This design was run with a modified .lib file in place of the original IHP SG13G2 PDK's. Gate delays, capacitances and power were changed (see the excerpt below), so these are not the results of the original IHP SG13G2. The PDK's .lef, .gds and wire RC files are unchanged.

===== src/rtl/vram_arbiter.sv =====
// Video RAM arbiter: video fetches take the RAM with zero latency, and CPU accesses
// run in the ce ticks that video leaves free. An access that video interrupts is retried.
module vram_arbiter #(
  parameter int AW        = 13,
  parameter int DW        = 8,
  parameter int ACC_TICKS = 2
) (
  input  logic          clock,
  input  logic          reset,
  input  logic          ce,
  input  logic          vreq,
  input  logic [1:0]    vid_b,
  input  logic [AW-1:0] vid_a,
  output logic [DW-1:0] vid_q,
  input  logic          cpu_req,
  input  logic          cpu_wr,
  input  logic [AW+1:0] cpu_a,
  input  logic [DW-1:0] cpu_d,
  output logic [DW-1:0] cpu_q,
  output logic          cpu_ack,
  output logic          cpu_wait,
  output logic [AW+1:0] mem_a,
  output logic [DW-1:0] mem_d,
  output logic          mem_we,
  input  logic [DW-1:0] mem_q
);

  localparam int CW = $clog2(ACC_TICKS + 1);

  typedef enum logic [1:0] {
    IDLE  = 2'd0,
    CPU_A = 2'd1,
    CPU_D = 2'd2,
    DONE  = 2'd3
  } state_t;

  state_t        state, state_nx;
  logic [CW-1:0] cnt, cnt_nx;
  logic [AW+1:0] a_l;
  logic [DW-1:0] d_l;
  logic          wr_l;
  logic          complete;

  always_comb begin
    state_nx = state;
    cnt_nx   = cnt;
    complete = 1'b0;
    case (state)
      IDLE:  if (cpu_req) state_nx = CPU_A;
      CPU_A: if (!vreq) begin
               state_nx = CPU_D;
               cnt_nx   = CW'(1);
             end
      CPU_D: if (vreq) begin
               state_nx = CPU_A;
               cnt_nx   = '0;
             end else if (cnt == CW'(ACC_TICKS)) begin
               complete = 1'b1;
               state_nx = DONE;
             end else begin
               cnt_nx = cnt + CW'(1);
             end
      // Holding here until the request drops keeps a slow CPU from getting a second access.
      DONE:  if (!cpu_req) state_nx = IDLE;
      default: state_nx = IDLE;
    endcase
  end

  // The ack is cleared on every clock, so it is one clock wide even when ce is sparse.
  always_ff @(posedge clock) begin
    if (reset) begin
      state   <= IDLE;
      cnt     <= '0;
      a_l     <= '0;
      d_l     <= '0;
      wr_l    <= 1'b0;
      cpu_q   <= '0;
      cpu_ack <= 1'b0;
    end else begin
      cpu_ack <= 1'b0;
      if (ce) begin
        state <= state_nx;
        cnt   <= cnt_nx;
        if (state == IDLE && cpu_req) begin
          a_l  <= cpu_a;
          d_l  <= cpu_d;
          wr_l <= cpu_wr;
        end
        if (complete) begin
          cpu_ack <= 1'b1;
          if (!wr_l) cpu_q <= mem_q;
        end
      end
    end
  end

  // Gating with reset drops the write strobe in the same clock that reset is sampled.
  assign mem_a    = vreq ? {vid_b, vid_a} : a_l;
  assign mem_d    = d_l;
  assign mem_we   = (state == CPU_D) && wr_l && !vreq && !reset;
  assign vid_q    = mem_q;
  assign cpu_wait = cpu_req && !cpu_ack;

endmodule


===== config.mk =====
export PLATFORM = ihp-sg13g2
export DESIGN_NAME = vram_arbiter
export DESIGN_NICKNAME = d
export VERILOG_FILES = /design/src/rtl/vram_arbiter.sv
export SDC_FILE = /design/constraint.sdc
export NUM_CORES = 1
export LEC_CHECK = 0
export BUFFER_PORTS_ARGS = -buffer_cell sg13g2_buf_2
export CELL_PAD_IN_SITES_DETAIL_PLACEMENT = 1
export CELL_PAD_IN_SITES_GLOBAL_PLACEMENT = 1
export CORE_MARGIN = 25
export CORE_UTILIZATION = 39
export CTS_CLUSTER_DIAMETER = 100
export DETAILED_ROUTE_END_ITERATION = 10
export GPL_TIMING_DRIVEN = 0
export LIB_FILES = /design/modified/sg13g2_stdcell_typ_1p20V_25C.lib
export PLACE_DENSITY_LB_ADDON = 0.1
export SYNTH_ARGS = -nofsm -noshare
export SYNTH_HDL_FRONTEND = slang
export SYNTH_SLANG_ARGS = --single-unit

===== constraint.sdc =====
create_clock -name clock -period 3 [get_ports clock]
set_input_delay 0.3 -clock clock [delete_from_list [all_inputs] [get_ports clock]]
set_output_delay 0.3 -clock clock [all_outputs]
set_load 0.05 [all_outputs]

===== ihp-sg13g2_excerpts/config.mk =====
# Some lines of ihp-sg13g2/config.mk
# A value set with ?= is a default, which the design's own settings replace.
export DONT_USE_CELLS += \
sg13g2_lgcp_1 \
sg13g2_sighold \
sg13g2_slgcp_1 \
sg13g2_dfrbp_2
export IO_PLACER_V ?= Metal2
export IO_PLACER_H ?= Metal3
export CORE_MARGIN ?= 17.5
export PLACE_DENSITY ?= 0.65
export MIN_ROUTING_LAYER    ?= Metal2
export MAX_ROUTING_LAYER    ?= Metal5

===== ihp-sg13g2_excerpts/tech.lef =====
# Some lines of ihp-sg13g2/lef/sg13g2_tech.lef
LAYER Metal2
  TYPE ROUTING ;
  DIRECTION VERTICAL ;
  PITCH 0.48 ;
  WIDTH 0.20 ;
END Metal2
LAYER Metal3
  TYPE ROUTING ;
  DIRECTION HORIZONTAL ;
  PITCH 0.42 ;
  WIDTH 0.20 ;
END Metal3
LAYER Metal4
  TYPE ROUTING ;
  DIRECTION VERTICAL ;
  PITCH 0.48 ;
  WIDTH 0.20 ;
END Metal4
LAYER Metal5
  TYPE ROUTING ;
  DIRECTION HORIZONTAL ;
  PITCH 0.42 ;
  WIDTH 0.20 ;
END Metal5
# Some lines of ihp-sg13g2/lef/sg13g2_stdcell.lef
SITE CoreSite
  CLASS CORE ;
  SIZE 0.48 BY 3.78 ;
END CoreSite

===== ihp-sg13g2_excerpts/setRC.tcl =====
# Some lines of ihp-sg13g2/setRC.tcl
# Resistance in kohm and capacitance in pF, per um of wire. Final timing uses extracted values instead.
set_layer_rc -layer Metal2 -resistance 2.53519E-03 -capacitance 1.69121E-04
set_layer_rc -layer Metal3 -resistance 1.54329E-03 -capacitance 1.82832E-04
set_layer_rc -layer Metal4 -resistance 6.31424E-04 -capacitance 1.66454E-04
set_layer_rc -layer Metal5 -resistance 6.84051E-04 -capacitance 8.57431E-05
set_wire_rc -signal -resistance 2.07259E-03 -capacitance 1.73072E-04
set_wire_rc -clock -resistance 2.48603E-03 -capacitance 1.44812E-04

===== ihp-sg13g2_excerpts/modified/cells.lib =====
/* modified .lib (not the original values) */
/* Excerpt of the modified library that the flow read. Cells: for some kinds of gate, the type with
   the most total area after synthesis of run 1. It also covers part of the worst setup path after
   layout of run 1. Some of that path's arcs have their delay table, with only the index points near
   the path's slews and loads. Where several tables fit an arc's edges, the slowest sets its delay;
   tables that set no delay on this path are left out. Further tables are examples, with their first
   few index points only. Everything else is left out. */
/* /design/modified/sg13g2_stdcell_typ_1p20V_25C.lib (modified) */
library (sg13g2_stdcell_typ_1p20V_25C) {
  delay_model : table_lookup;
  capacitive_load_unit (1,pf);
  leakage_power_unit : "1pW";
  time_unit : "1ns";
  voltage_unit : "1V";
  nom_voltage : 1.2;
  power_lut_template (POWER_7x7ds1) {
    variable_1 : input_transition_time;
    variable_2 : total_output_net_capacitance;
  }
  lu_table_template (TIMING_DELAY_7x7ds1) {
    variable_1 : input_net_transition;
    variable_2 : total_output_net_capacitance;
  }
  power_lut_template (passive_POWER_7x1ds1) {
    variable_1 : input_transition_time;
  }
  cell (sg13g2_a21oi_1) {
    area : 9.072;
    cell_leakage_power : 85.8578;
    pin (Y) {
      direction : "output";
      function : "!((A1*A2)+B1)";
      max_capacitance : 0.3;
      timing () {
        related_pin : "A1";
        timing_sense : negative_unate;
        timing_type : combinational;
        cell_rise (TIMING_DELAY_7x7ds1) {
          index_1 ("0.0186, 0.0966");
          index_2 ("0.001, 0.0234, 0.039");
          values ( \
            "0.0445647, 0.169768, 0.255299", \
            "0.0690154, 0.200604, 0.286538" \
          );
        }
      }
      internal_power () {
        related_pin : "B1";
        rise_power (POWER_7x7ds1) {
          index_1 ("0.0186, 0.0966");
          index_2 ("0.001, 0.0234, 0.039");
          values ( \
            "0.00174178, 0.0020893, 0.00205724", \
            "0.00169561, 0.00189601, 0.00193331" \
          );
        }
      }
    }
    pin (A1) {
      direction : "input";
      capacitance : 0.0030742;
    }
    pin (A2) {
      direction : "input";
      capacitance : 0.00311048;
    }
    pin (B1) {
      direction : "input";
      capacitance : 0.00293586;
    }
  }
  cell (sg13g2_and3_1) {
    area : 12.7008;
    cell_leakage_power : 158.395;
    pin (X) {
      direction : "output";
      function : "(A*B*C)";
      max_capacitance : 0.3;
      timing () {
        related_pin : "A";
        timing_sense : positive_unate;
        timing_type : combinational;
        cell_rise (TIMING_DELAY_7x7ds1) {
          index_1 ("0.0186, 0.0966");
          index_2 ("0.001, 0.0234, 0.039");
          values ( \
            "0.101587, 0.187024, 0.236702", \
            "0.137521, 0.223534, 0.273538" \
          );
        }
      }
    }
    pin (A) {
      direction : "input";
      capacitance : 0.00357537;
    }
    pin (B) {
      direction : "input";
      capacitance : 0.00354532;
    }
    pin (C) {
      direction : "input";
      capacitance : 0.0035567;
    }
  }
  cell (sg13g2_buf_1) {
    area : 7.2576;
    cell_leakage_power : 63.9839;
    pin (X) {
      direction : "output";
      function : "A";
      max_capacitance : 0.3;
      timing () {
        related_pin : "A";
        timing_sense : positive_unate;
        timing_type : combinational;
        cell_rise (TIMING_DELAY_7x7ds1) {
          index_1 ("0.0186, 0.0966, 0.174, 0.3294");
          index_2 ("0.0234, 0.039, 0.0648, 0.108");
          values ( \
            "0.118774, 0.163658, 0.237744, 0.361498", \
            "0.153705, 0.198661, 0.272631, 0.396575", \
            "0.175902, 0.220773, 0.294867, 0.418646", \
            "0.208785, 0.253572, 0.327331, 0.450964" \
          );
        }
      }
    }
    pin (A) {
      direction : "input";
      capacitance : 0.00294241;
    }
  }
  cell (sg13g2_buf_2) {
    area : 9.072;
    pin (X) {
      direction : "output";
      function : "A";
      max_capacitance : 0.6;
      timing () {
        related_pin : "A";
        timing_sense : positive_unate;
        timing_type : combinational;
        cell_rise (TIMING_DELAY_7x7ds1) {
          index_1 ("0.0186, 0.0966");
          index_2 ("0.001, 0.0468");
          values ( \
            "0.0577503, 0.129988", \
            "0.0963137, 0.169665" \
          );
        }
        cell_fall (TIMING_DELAY_7x7ds1) {
          index_1 ("0.0186, 0.0966");
          index_2 ("0.0468, 0.078, 0.1296");
          values ( \
            "0.126245, 0.162437, 0.221641", \
            "0.164953, 0.201233, 0.2604" \
          );
        }
      }
    }
    pin (A) {
      direction : "input";
      capacitance : 0.00340504;
    }
  }
  cell (sg13g2_dfrbpq_1) {
    area : 48.9888;
    cell_leakage_power : 382.887;
    pin (Q) {
      direction : "output";
      function : "IQ";
      max_capacitance : 0.3;
      timing () {
        related_pin : "CLK";
        timing_sense : non_unate;
        timing_type : rising_edge;
        cell_rise (TIMING_DELAY_7x7ds1) {
          index_1 ("0.0186, 0.0966, 0.174");
          index_2 ("0.001, 0.0234");
          values ( \
            "0.151623, 0.214909", \
            "0.188067, 0.251911", \
            "0.212965, 0.276693" \
          );
        }
      }
    }
    pin (CLK) {
      direction : "input";
      capacitance : 0.00279738;
      internal_power () {
        rise_power (passive_POWER_7x1ds1) {
          index_1 ("0.0186, 0.0966");
          values ( \
            "0.0107154, 0.0103407" \
          );
        }
      }
    }
    pin (D) {
      direction : "input";
      capacitance : 0.00143382;
    }
    pin (RESET_B) {
      direction : "input";
      capacitance : 0.00513753;
    }
    ff (IQ,IQN) {
      clear : "RESET_B'";
      clocked_on : "CLK";
      next_state : "D";
    }
  }
  cell (sg13g2_inv_1) {
    area : 5.4432;
    cell_leakage_power : 52.9227;
    pin (Y) {
      direction : "output";
      function : "!(A)";
      max_capacitance : 0.3;
      timing () {
        related_pin : "A";
        timing_sense : negative_unate;
        timing_type : combinational;
        cell_rise (TIMING_DELAY_7x7ds1) {
          index_1 ("0.0186, 0.0966, 0.174");
          index_2 ("0.001, 0.0234, 0.039");
          values ( \
            "0.020976, 0.0865948, 0.1307", \
            "0.0406301, 0.129927, 0.175789", \
            "0.0504485, 0.164251, 0.215462" \
          );
        }
      }
    }
    pin (A) {
      direction : "input";
      capacitance : 0.0029248;
    }
  }
  cell (sg13g2_mux2_1) {
    area : 18.144;
    cell_leakage_power : 216.778;
    pin (X) {
      direction : "output";
      function : "(!S*A0)+(S*A1)";
      max_capacitance : 0.3;
      timing () {
        related_pin : "S";
        timing_sense : negative_unate;
        timing_type : combinational;
        when : "(A0 * !A1)";
        cell_fall (TIMING_DELAY_7x7ds1) {
          index_1 ("0.174, 0.3294, 0.6408");
          index_2 ("0.001, 0.0234");
          values ( \
            "0.206795, 0.277294", \
            "0.239447, 0.310046", \
            "0.287206, 0.357832" \
          );
        }
      }
    }
    pin (A0) {
      direction : "input";
      capacitance : 0.00394838;
    }
    pin (A1) {
      direction : "input";
      capacitance : 0.00409615;
    }
    pin (S) {
      direction : "input";
      capacitance : 0.00717144;
    }
  }
  cell (sg13g2_nand2_1) {
    area : 7.2576;
    cell_leakage_power : 81.2456;
    pin (Y) {
      direction : "output";
      function : "!(A*B)";
      max_capacitance : 0.3;
      timing () {
        related_pin : "A";
        timing_sense : negative_unate;
        timing_type : combinational;
        cell_rise (TIMING_DELAY_7x7ds1) {
          index_1 ("0.0186, 0.0966");
          index_2 ("0.001, 0.0234, 0.039");
          values ( \
            "0.0238539, 0.0912033, 0.136601", \
            "0.0458909, 0.135989, 0.183006" \
          );
        }
      }
      internal_power () {
        related_pin : "B";
        rise_power (POWER_7x7ds1) {
          index_1 ("0.0186, 0.0966");
          index_2 ("0.001, 0.0234, 0.039");
          values ( \
            "0.00182224, 0.00196007, 0.00193701", \
            "0.00167973, 0.0018329, 0.00183776" \
          );
        }
      }
    }
    pin (A) {
      direction : "input";
      capacitance : 0.00279935;
    }
    pin (B) {
      direction : "input";
      capacitance : 0.00288878;
    }
  }
  cell (sg13g2_nor2_1) {
    area : 7.2576;
    cell_leakage_power : 69.6557;
    pin (Y) {
      direction : "output";
      function : "!(A+B)";
      max_capacitance : 0.3;
      timing () {
        related_pin : "A";
        timing_sense : negative_unate;
        timing_type : combinational;
        cell_rise (TIMING_DELAY_7x7ds1) {
          index_1 ("0.0186, 0.0966, 0.174");
          index_2 ("0.001, 0.0234, 0.039");
          values ( \
            "0.0683751, 0.281855, 0.428194", \
            "0.106945, 0.332585, 0.479417", \
            "0.127903, 0.376849, 0.525554" \
          );
        }
      }
    }
    pin (A) {
      direction : "input";
      capacitance : 0.0040137;
    }
    pin (B) {
      direction : "input";
      capacitance : 0.00385316;
    }
  }
  cell (sg13g2_o21ai_1) {
    area : 9.072;
    cell_leakage_power : 67.1192;
    pin (Y) {
      direction : "output";
      function : "!((A1+A2)*B1)";
      max_capacitance : 0.3;
      timing () {
        related_pin : "A1";
        timing_sense : negative_unate;
        timing_type : combinational;
        cell_rise (TIMING_DELAY_7x7ds1) {
          index_1 ("0.0186, 0.0966, 0.174");
          index_2 ("0.001, 0.0234");
          values ( \
            "0.113631, 0.380166", \
            "0.162092, 0.435254", \
            "0.193603, 0.4824" \
          );
        }
      }
    }
    pin (A1) {
      direction : "input";
      capacitance : 0.00364127;
    }
    pin (A2) {
      direction : "input";
      capacitance : 0.00360785;
    }
    pin (B1) {
      direction : "input";
      capacitance : 0.0034664;
    }
  }
  cell (sg13g2_or4_1) {
    area : 14.5152;
    cell_leakage_power : 110.457;
    pin (X) {
      direction : "output";
      function : "(A+B+C+D)";
      max_capacitance : 0.3;
      timing () {
        related_pin : "A";
        timing_sense : positive_unate;
        timing_type : combinational;
        cell_rise (TIMING_DELAY_7x7ds1) {
          index_1 ("0.0186, 0.0966, 0.174");
          index_2 ("0.001, 0.0234, 0.039");
          values ( \
            "0.062146, 0.126216, 0.166866", \
            "0.10178, 0.165709, 0.206373", \
            "0.129167, 0.194232, 0.234748" \
          );
        }
      }
    }
    pin (A) {
      direction : "input";
      capacitance : 0.00282076;
    }
    pin (B) {
      direction : "input";
      capacitance : 0.00272189;
    }
    pin (C) {
      direction : "input";
      capacitance : 0.00268619;
    }
    pin (D) {
      direction : "input";
      capacitance : 0.0025967;
    }
  }
  cell (sg13g2_tiehi) {
    area : 7.2576;
    cell_leakage_power : 40.0656;
    pin (L_HI) {
      direction : "output";
      function : "1";
    }
  }
}

The following results are with the modified .lib, not the original.
Cells and area after synthesis of run 1, for the excerpt's cell types
- instances and area (cell type ; count ; area (µm²)):
    dfrbpq_1 ; 37 ; 1812.6
    nand2_1 ; 67 ; 486.3
    a21oi_1 ; 35 ; 317.5
    mux2_1 ; 17 ; 308.4
    buf_1 ; 19 ; 137.9
    o21ai_1 ; 8 ; 72.6
    inv_1 ; 6 ; 32.7
    or4_1 ; 2 ; 29.0
    nor2_1 ; 3 ; 21.8
    and3_1 ; 1 ; 12.7
    buf_2 ; 1 ; 9.1
    tiehi ; 1 ; 7.3
    types not in the excerpt (10) ; 14 ; 168.7
    total ; 211 ; 3416.5

Slew, load and delay along the final worst setup path of run 1
Loads are pin plus wire capacitance. Wire resistance can move a delay away from a plain table lookup.
- path type: input to output
- arrival at the input port: 0.3000 ns
- arcs (cell type ; timing arc ; edge in and out ; wire delay to the input (ns) ; input slew (ns) ; load (pF) ; cell delay (ns) ; output arrival (ns)):
    buf_2 ; A to X ; rise to rise ; 0.0001 ; 0.0001 ; 0.0240 ; 0.0846 ; 0.3846
    buf_2 ; A to X ; rise to rise ; 0.0002 ; 0.0596 ; 0.0152 ; 0.1006 ; 0.4855
    buf_1 ; A to X ; rise to rise ; 0.0001 ; 0.0438 ; 0.0705 ; 0.2640 ; 0.7496
    buf_1 ; A to X ; rise to rise ; 0.0021 ; 0.2992 ; 0.0285 ; 0.2167 ; 0.9684
    buf_1 ; A to X ; rise to rise ; 0.0001 ; 0.1272 ; 0.0744 ; 0.3082 ; 1.2768
    mux2_1 ; S to X ; rise to fall ; 0.0011 ; 0.3152 ; 0.0054 ; 0.2505 ; 1.5284
    buf_2 ; A to X ; fall to fall ; 0.0000 ; 0.0439 ; 0.0534 ; 0.1458 ; 1.6742
- arrival time: 1.6751 ns
- data required time: 2.7000 ns
- path slack: 1.0249 ns

The following results are with the modified .lib, not the original.
==> results of run 1 <==
final timing paths:
| check | end | depth (start not counted) | slack (ns) | startpoint |
|---|---|---|---|---|
| min | mem_d[3] | 3 | 0.22 | cpu_d[3] |
| max reg2reg | cpu_q[5] | 5 | 1.44 | state[1] |
| max | mem_a[2] | 7 | 1.02 | vreq |
| min reg2reg | cpu_q[6] | 2 | 0.29 | cpu_q[6] |
worst register-to-register path, delay by kind of cell, from the launching register on:
kind,cells,stage delay [ns]
AO/OA/AOI/OAI,1,0.09
buffers and inverters,1,0.18
flip-flops,1,0.19
AND/OR/NAND/NOR,3,0.97
cells in the final DEF, fill, tap and decap left out:
master and count:
a21oi_1 35, a221oi_1 1, a22oi_1 1, and2_1 1
and3_1 1, buf_1 33, buf_2 94, buf_4 9
dfrbpq_1 37, inv_1 6, mux2_1 17, nand2_1 67
nand2b_2 3, nand3_1 1, nor2_1 3, nor2b_1 2
nor3_1 1, nor4_1 2, nor4_2 1, o21ai_1 8
or2_2 1, or4_1 2, tiehi 37
power by group through the flow:
stage / registers [mW] / logic (mW) / clock network [mW]
finish: 0.678 / 0.160 / 0.237
global route: 0.679 / 0.174 / 0.268
CTS: 0.678 / 0.161 / 0.247
detailed placement: 0.687 / 0.160 / 0
global placement: 0.686 / 0.153 / 0
floorplan: 0.693 / 0.0892 / 0
metal layers:
metal | vias up | wire length [um] | track usage, % | part of all wire (%)
Metal1 | 988 | - | - | -
Metal2 | 746 | 5480 | 17.3 | 60
Metal3 | 4 | 3640 | 8.66 | 40
Metal4 | 0 | 19 | 0 | 0.21
Metal5 | - | 0 | 0 | 0
flip-flops by register name (all words and copies together) (netlist names):
register,cells
state,2
cpu_ack,1
cpu_q,8
cnt,2
mem_d,8
a_l,15
wr_l,1
stage by stage:
step                power, mW  cell area (sq um)  hold WS [ns]  worst slack [ns]
floorplan               0.782               3680         0.274              1.11
global placement        0.839               4520         0.281              1.34
detailed placement      0.847               4600         0.284              1.01
CTS                      1.09               4750         0.217             0.983
global route             1.12               4750         0.206             0.886
finish                   1.08               4750         0.225              1.02
logic make-up after synthesis:
kind of cell	after synthesis
simple gates	85
compound gates	45
flops	37
buf+inv	26
mux	17
other cells	1
final cells by class:
type / instances / area, sq um
tie cells: 37 / 269
multi-input cells: 147 / 1420
clock buffers: 12 / 152
flip-flops and latches: 37 / 1810
plain buffers: 20 / 147
inverters: 6 / 32.7
repair buffers: 104 / 924
fillers: 636 / 3690
==> reports/qor.csv, run 1 <==
stage;metric;value;unit
worst_setup_path;worstSetupPathType;in2out;
worst_setup_path;cp_max_fo;8;
sta;rsz0062_at_grt;no;
routing;drc;0;
clock_network;cts_buffer_depth;2;
clock_network;ctsResizeCount;0;
power;p_sw;233;uW
routing;drt_iter0_drc;90;
sta;final-setup-viol-count;0;
logic_synthesis;ys_seq_area_share;53.1;%
clock_network;postCtsSetupBuffers;0;
sta;drv_fanout;0;
layout;nets;414;
place;portBuffers;93;
floorplan;row_count;24;
logic_synthesis;synth-xor-area-share;0;%
place;dp_cells;351;
grt;grt_pass1_vias;1932;
logic_synthesis;synthTopCellsByArea;dfrbpq_1 53%, nand2_1 14%, a21oi_1 9.3%;
place;place.gp.congestion;0.504;
clock_network;numCtsBuffers;9;
min_path;hp-class;in2reg;
sta;post-route-min-period;1.98;ns
layout;syn_to_final_growth;39.1;%
floorplan;nWellTaps;0;
layout;final_core_util;56.3;%
clock_network;clk_latency;0.24;ns
routing;final_antenna_net_count;0;
floorplan;die_height;144;um
grt;grt_pass1_wl;13.6;mm
sta;slew_headroom;74.6;%
grt;grt.overflow.total;0;
floorplan;die_w;144;um
worst_setup_path;cp_slowest_cell;buf_1;
power;p_comb_share;14.9;%
worst_setup_path;start_kind;input port;
routing;routed_wl;9.15;mm
logic_synthesis;yosys.cell_count.top_type;nand2_1;
worst_setup_path;max_stage_delay;0.31;ns
worst_setup_path;end_kind;output port;
worst_setup_path;path_buf_inv;6;
layout;drive_above_1_share;29.8;%
clock_network;path_clk_slew;0.05;ns
power;p_int;842;uW
logic_synthesis;ys_seq_elements;37;
power;switching_share;21.7;%
sta;hold_viol;0;
routing;dr_total_vias;1738;
logic_synthesis;synth.distinct_cells;22;
outcome;status;complete, no violations;
clock_network;cts.sinks;37;
layout;fin_cells;363;
logic_synthesis;synth_common_cells;67 x nand2_1, 37 x dfrbpq_1, 35 x a21oi_1, 19 x buf_1, 17 x mux2_1;
grt;grt_use_total;6.22;%
clock_network;root_buffer;buf_4;
clock_network;postCtsHoldBufs;0;
logic_synthesis;synth_area_leader_cell;dfrbpq_1;
sta;worstMarginPinSlew;0.637;ns
sta;timing.setup.tns;0;ns
logic_synthesis;synth_mux_area_share;9.03;%
routing;wire_per_inst;25.2;um
layout;diodes;0;
power;irDropWorstVdd;0.00185;V
sta;fin_crit_sh;65.8;%
routing;drt_first_pass_iters;4;
floorplan;coreArea;8450;sq um
logic_synthesis;synth_ff_type;dfrbpq_1;
worst_setup_path;worstPathRequired;2.70;ns
sta;maxSlewViolCount;0;
logic_synthesis;avgSynthCellArea;16.2;sq um
logic_synthesis;yosys_warnings;1;
clock_network;cts_tree;built;
logic_synthesis;yosysTopAreaCellShare;53.1;%
power;p_leak;147;nW
clock_network;htree_num_levels;3;
sta;fmax;0.506;GHz
logic_synthesis;syn_area;3420;sq um
floorplan;initial_core_util;40.4;%
logic_synthesis;synth_compound_area_share;12.2;%
worst_setup_path;arrival;1.68;ns
floorplan;pin_count;94;
grt;grt_max_degree;9;
power;clkPwrFrac;22.1;%
power;power.density;226;nW/um^2
worst_setup_path;path_cells;buf_2, buf_2, buf_1, buf_1, buf_1, mux2_1, buf_2;
place;hpwl;7.67;mm
logic_synthesis;synth_comb_area_leader;simple AND/OR/NAND/NOR gates;
sta;finClkSkew;0.00762;ns
worst_setup_path;crit_family;buffers and inverters;
logic_synthesis;syn_inst;211;
power;pwr-share-seq;63.0;%
grt;grt_antenna_before_repair;0;
floorplan;dieArea;20600;sq um
routing;viasPerCell;4.79;
flow_run;max-cap-violations;0;
logic_synthesis;synthSimpleGateAreaFrac;20.3;%
Power figures use the tool's default switching activity.
==> run 2, diff against run 1 <==
--- a/config.mk
+++ b/config.mk
@@ -9,7 +9,7 @@
 export CELL_PAD_IN_SITES_DETAIL_PLACEMENT = 1
 export CELL_PAD_IN_SITES_GLOBAL_PLACEMENT = 1
 export CORE_MARGIN = 25
-export CORE_UTILIZATION = 39
+export CORE_UTILIZATION = 36
 export CTS_CLUSTER_DIAMETER = 100
 export DETAILED_ROUTE_END_ITERATION = 10
 export GPL_TIMING_DRIVEN = 0
==> constraint.sdc (replaced) <==
create_clock -name clock -period 2 [get_ports clock]
set_input_delay 0.2 -clock clock [delete_from_list [all_inputs] [get_ports clock]]
set_output_delay 0.2 -clock clock [all_outputs]
set_load 0.05 [all_outputs]
The following results are with the modified .lib, not the original.
==> reports/qor.csv, run 2 (synthesis results as in run 1) <==
stage;metric;value;unit
clock_network;numCtsBuffers;9;
worst_setup_path;end_kind;output port;
place;hpwl;7.61;mm
sta;final-setup-viol-count;0;
sta;hold_viol;0;
worst_setup_path;cp_max_fo;8;
min_path;min_path_cells;3;
power;power.density;339;nW/um^2
worst_setup_path;worstSetupPathType;in2out;
power;pwr-share-seq;63.1;%
floorplan;dieArea;21700;sq um
grt;grt_max_degree;9;
floorplan;die_w;147;um
floorplan;coreArea;9160;sq um
worst_setup_path;cp_slowest_cell;buf_1;
place;place.gp.congestion;0.532;
clock_network;cts_tree;built;
floorplan;die_height;147;um
place;dp_cells;351;
place;portBuffers;93;
power;switching_share;21.5;%
layout;diodes;0;
worst_setup_path;start_kind;input port;
worst_setup_path;path_cells;buf_2, buf_2, buf_1, buf_1, buf_1, mux2_1, buf_2;
sta;fin_crit_sh;86.7;%
sta;post-route-min-period;1.73;ns
floorplan;row_count;25;
min_path;hold_end;a_l[6];
layout;largest_reg_flops;15;
grt;grt_use_total;5.85;%
worst_setup_path;r2r-start;state[1];
sta;worstMarginPinSlew;0.628;ns
clock_network;path_clk_slew;0.04;ns
clock_network;cts.sinks;37;
routing;dr_total_vias;1762;
power;irDropWorstVdd;0.00158;V
worst_setup_path;max_stage_delay;0.29;ns
clock_network;htree_num_levels;3;
routing;drc;0;
grt;grt.overflow.total;0;
sta;finClkSkew;0.00600;ns
clock_network;ctsResizeCount;0;
worst_setup_path;rr_worst_depth;5;
min_path;hp-class;in2reg;
clock_network;root_buffer;buf_4;
power;p_total;1.61;mW
layout;final_area;4750;sq um
sta;fmax;0.577;GHz
power;p_comb_share;14.8;%
layout;nFillCells;687;
worst_setup_path;reg2reg_slack;0.46;ns
sta;drv_fanout;0;
sta;rsz0062_at_grt;no;
layout;mostFrequentLayoutCell;buf_2;
layout;syn_to_final_growth;39.1;%
layout;fin_cells;363;
power;clkPwrFrac;22.1;%
power;p_int;1.26;mW
clock_network;cts_buffer_depth;2;
worst_setup_path;worstPathRequired;1.80;ns
routing;viasPerCell;4.85;
grt;grt_antenna_before_repair;0;
sta;slew_headroom;75.0;%
routing;final_antenna_net_count;0;
grt;grt_pass1_vias;1969;
power;p_sw;347;uW
sta;maxSlewViolCount;0;
sta;whs;0.123;ns
routing;drt_first_pass_iters;4;
layout;nets;414;
layout;drive_above_1_share;29.8;%
power;p_leak;179;nW
floorplan;initial_core_util;37.3;%
worst_setup_path;arrival;1.53;ns
clock_network;clk_latency;0.25;ns
floorplan;nWellTaps;0;
flow_run;max-cap-violations;0;
clock_network;postCtsSetupBuffers;0;
sta;timing.setup.tns;0;ns
clock_network;postCtsHoldBufs;0;
place;placed_area;4600;sq um
layout;regMostFlops;a_l;
layout;mostFrequentLayoutCells;94 x buf_2, 67 x nand2_1, 37 x dfrbpq_1, 37 x tiehi, 35 x a21oi_1;
place;preCtsSetupSlack;0.224;ns
grt;grt_pass1_wl;13.8;mm
layout;final_core_util;51.9;%
min_path;hp-start;cpu_a[6];
routing;routed_wl;9.03;mm
floorplan;pin_count;94;
worst_setup_path;r2r-end;cpu_q[4];
outcome;status;complete, no violations;
routing;drt_iter0_drc;73;
routing;wire_per_inst;24.9;um
sta;worst_slack;0.265;ns
==> run 2: final cells by class <==
cell class | instances | area (sq um) | area share [%]
buffer | 20 | 147 | 3.09
tie | 37 | 269 | 5.65
multi-input combinational | 147 | 1420 | 29.8
inverter | 6 | 32.7 | 0.687
clock buffer | 12 | 152 | 3.21
timing repair buffer | 104 | 924 | 19.4
sequential | 37 | 1810 | 38.1
==> run 2: worst max path at each step <==
stage | startpoint | endpoint | depth (start not counted)
global placement | state[1] | cpu_q[6] | 4
finish | vreq | mem_a[2] | 7
floorplan | vreq | mem_we | 2
global route | vreq | mem_a[13] | 7
CTS | vreq | mem_a[2] | 7
detailed placement | vreq | mem_a[2] | 7
==> run 2: layer usage <==
metal | vias up | global-route usage [%] | wire length (um)
Metal1 | 990 | - | -
Metal2 | 762 | 15.7 | 5270
Metal3 | 10 | 8.56 | 3700
Metal4 | 0 | 0 | 55
Metal5 | - | 0 | 0
==> run 2: power groups by stage <==
| stage | Clock [mW] | Sequential (mW) | Combinational [mW] |
|---|---|---|---|
| floorplan | 0 | 1.04 | 0.134 |
| global placement | 0 | 1.03 | 0.230 |
| detailed placement | 0 | 1.03 | 0.241 |
| CTS | 0.371 | 1.02 | 0.241 |
| global route | 0.401 | 1.02 | 0.262 |
| finish | 0.356 | 1.02 | 0.238 |
==> run 2: worst max-delay path, delay by kind of cell <==
kind | cells | cell delay [ns]
muxes | 1 | 0.25
buffers and inverters | 6 | 1.08
==> run 3, diff against run 2 <==
--- a/config.mk
+++ b/config.mk
@@ -5,6 +5,7 @@
 export SDC_FILE = /design/constraint.sdc
 export NUM_CORES = 1
 export LEC_CHECK = 0
+export ABC_AREA = 1
 export BUFFER_PORTS_ARGS = -buffer_cell sg13g2_buf_2
 export CELL_PAD_IN_SITES_DETAIL_PLACEMENT = 1
 export CELL_PAD_IN_SITES_GLOBAL_PLACEMENT = 1
The following results are with the modified .lib, not the original.
==> reports/qor.csv, run 3 <==
stage;metric;value;unit
outcome;status;complete, no violations;
layout;mostFrequentLayoutCell;buf_2;
logic_synthesis;synth_comb_area_leader;compound AO/OA/AOI/OAI gates;
routing;viasPerCell;4.77;
clock_network;postCtsHoldBufs;0;
floorplan;row_count;25;
routing;wl_metal2;5.12;mm
worst_setup_path;cp_slowest_cell;buf_1;
layout;drive_above_1_share;30.7;%
place;hpwl;7.93;mm
sta;rsz0062_at_grt;no;
worst_setup_path;max_stage_delay;0.28;ns
worst_setup_path;path_cells;buf_16, buf_1, buf_2, buf_1, mux2_1, buf_2;
logic_synthesis;synth_area_leader_cell;dfrbpq_1;
layout;multi_input_area;1240;sq um
floorplan;dieArea;22100;sq um
clock_network;path_clk_slew;0.04;ns
layout;nFillCells;674;
layout;mostFrequentLayoutCells;98 x buf_2, 37 x a21oi_1, 37 x dfrbpq_1, 37 x tiehi, 36 x inv_1;
sta;maxSlewViolCount;0;
routing;wire_per_inst;24.9;um
logic_synthesis;synth_common_cells;37 x a21oi_1, 37 x dfrbpq_1, 36 x inv_1, 28 x nand2_1, 25 x o21ai_1;
floorplan;die_height;149;um
layout;syn_to_final_growth;38.2;%
routing;final_antenna_net_count;0;
clock_network;numCtsBuffers;9;
clock_network;postCtsSetupBuffers;0;
grt;grt_max_degree;9;
worst_setup_path;worstPathRequired;1.80;ns
logic_synthesis;synth-xor-area-share;0;%
worst_setup_path;r2r-end;a_l[9];
routing;drt_iter0_drc;65;
logic_synthesis;ys_seq_area_share;51.8;%
logic_synthesis;synth_compound_area_share;16.4;%
floorplan;die_w;149;um
power;p_sw;388;uW
layout;nets;429;
place;place.gp.congestion;0.551;
worst_setup_path;reg2reg_slack;0.65;ns
logic_synthesis;syn_inst;226;
place;portBuffers;92;
power;irDropWorstVdd;0.00272;V
grt;grt_pass1_vias;2001;
floorplan;pin_count;94;
logic_synthesis;synth_ff_type;dfrbpq_1;
power;p_leak;183;nW
power;clkPwrFrac;21.1;%
layout;regMostFlops;a_l;
clock_network;htree_num_levels;3;
logic_synthesis;syn_area;3500;sq um
logic_synthesis;synth.distinct_cells;18;
layout;final_area;4830;sq um
sta;whs;0.0980;ns
logic_synthesis;ys_seq_elements;37;
power;p_total;1.68;mW
grt;grt_pass1_wl;13.6;mm
layout;diodes;0;
floorplan;initial_core_util;37.8;%
routing;wl_metal4;15;um
grt;grt_use_total;5.84;%
sta;drv_fanout;0;
grt;grt_antenna_before_repair;0;
min_path;min_path_cells;2;
routing;drt_first_pass_iters;4;
min_path;hp-class;in2reg;
worst_setup_path;r2r-start;state[0];
worst_setup_path;cp_max_fo;8;
worst_setup_path;setup.worst_path.start;vreq;
logic_synthesis;yosysTopAreaCellShare;51.8;%
sta;worst_slack;0.411;ns
layout;largest_reg_flops;15;
logic_synthesis;synth_mux_area_share;7.26;%
clock_network;root_buffer;buf_4;
sta;post-route-min-period;1.59;ns
sta;fin_crit_sh;79.4;%
sta;finClkSkew;0.00471;ns
sta;hold_viol;0;
sta;slew_headroom;87.7;%
clock_network;cts_buffer_depth;2;
sta;final-setup-viol-count;0;
routing;dr_wl_metal3;4.27;mm
clock_network;ctsResizeCount;0;
floorplan;nWellTaps;0;
logic_synthesis;avgSynthCellArea;15.5;sq um
power;pwr-share-seq;61.8;%
worst_setup_path;end_kind;output port;
layout;regArea;1810;sq um
power;switching_share;23.1;%
routing;routed_wl;9.41;mm
routing;drc;0;
sta;fmax;0.629;GHz
worst_setup_path;arrival;1.39;ns
place;preCtsSetupSlack;0.398;ns
power;power.density;348;nW/um^2
logic_synthesis;synthSimpleGateAreaFrac;11.9;%
power;p_int;1.30;mW
logic_synthesis;synthTopCellsByArea;dfrbpq_1 52%, a21oi_1 9.6%, mux2_1 7.3%;
clock_network;clk_latency;0.24;ns
power;p_comb_share;17.1;%
min_path;hp-start;reset;
place;placed_area;4680;sq um
flow_run;max-cap-violations;0;
sta;timing.setup.tns;0;ns
logic_synthesis;yosys_warnings;1;
worst_setup_path;worstSetupPathType;in2out;
floorplan;coreArea;9250;sq um
clock_network;cts_tree;built;
grt;grt.overflow.total;0;
worst_setup_path;start_kind;input port;
clock_network;cts.sinks;37;
worst_setup_path;rr_worst_depth;9;
sta;worstMarginPinSlew;0.308;ns
min_path;hold_end;cpu_q[7];
routing;dr_total_vias;1802;
run 3: area by class of cell:
cell class | count | share of cell area, %
plain buffers | 18 | 3.72
clock buffers | 12 | 3.15
inverters | 42 | 5.26
multi-input cells | 128 | 25.8
flip-flops and latches | 37 | 37.5
tie cells | 37 | 5.56
repair buffers | 104 | 19.1
run 3: worst max path at each step:
stage                    end  slack (ns)  cells past startpoint
finish              mem_a[4]        0.41                      6
detailed placement  mem_a[4]        0.40                      6
CTS                 mem_a[4]        0.38                      6
global route        mem_a[4]        0.32                      6
global placement      mem_we        0.72                      6
floorplan           mem_a[7]        0.84                      2
run 3: worst max-delay path: cells and delay by family:
kind	cells	cell delay, ns
mux	1	0.25
buf+inv	5	0.94
run 3: cell families (layout without fill, tap and decap cells):
group / count (synthesis) / in the layout
AOI/OAI and AO/OA: 63 / 63
DFF: 37 / 37
and+or+nand+nor: 51 / 51
buffers and inverters: 60 / 176
muxes: 14 / 14
other: 1 / 37
run 3: power by group through the flow:
stage	Combinational [mW]	Clock (mW)	Sequential, mW
final	0.288	0.356	1.04
after global routing	0.315	0.401	1.04
after CTS	0.291	0.366	1.04
after detailed placement	0.289	0	1.05
after global placement	0.276	0	1.05
after floorplan	0.162	0	1.07
run 3: routing by layer:
layer / global-route usage (%) / part of all wire, %
Metal2: 14.6 / 54
Metal3: 9.35 / 45
Metal5: 0 / 0
Metal4: 0 / 0.16
run 3: metrics by stage:
step	instances	utilization [%]
global route	378	52.2
detailed placement	366	50.6
global placement	354	49.6
floorplan	262	-
CTS	378	52.2
finish	378	52.2
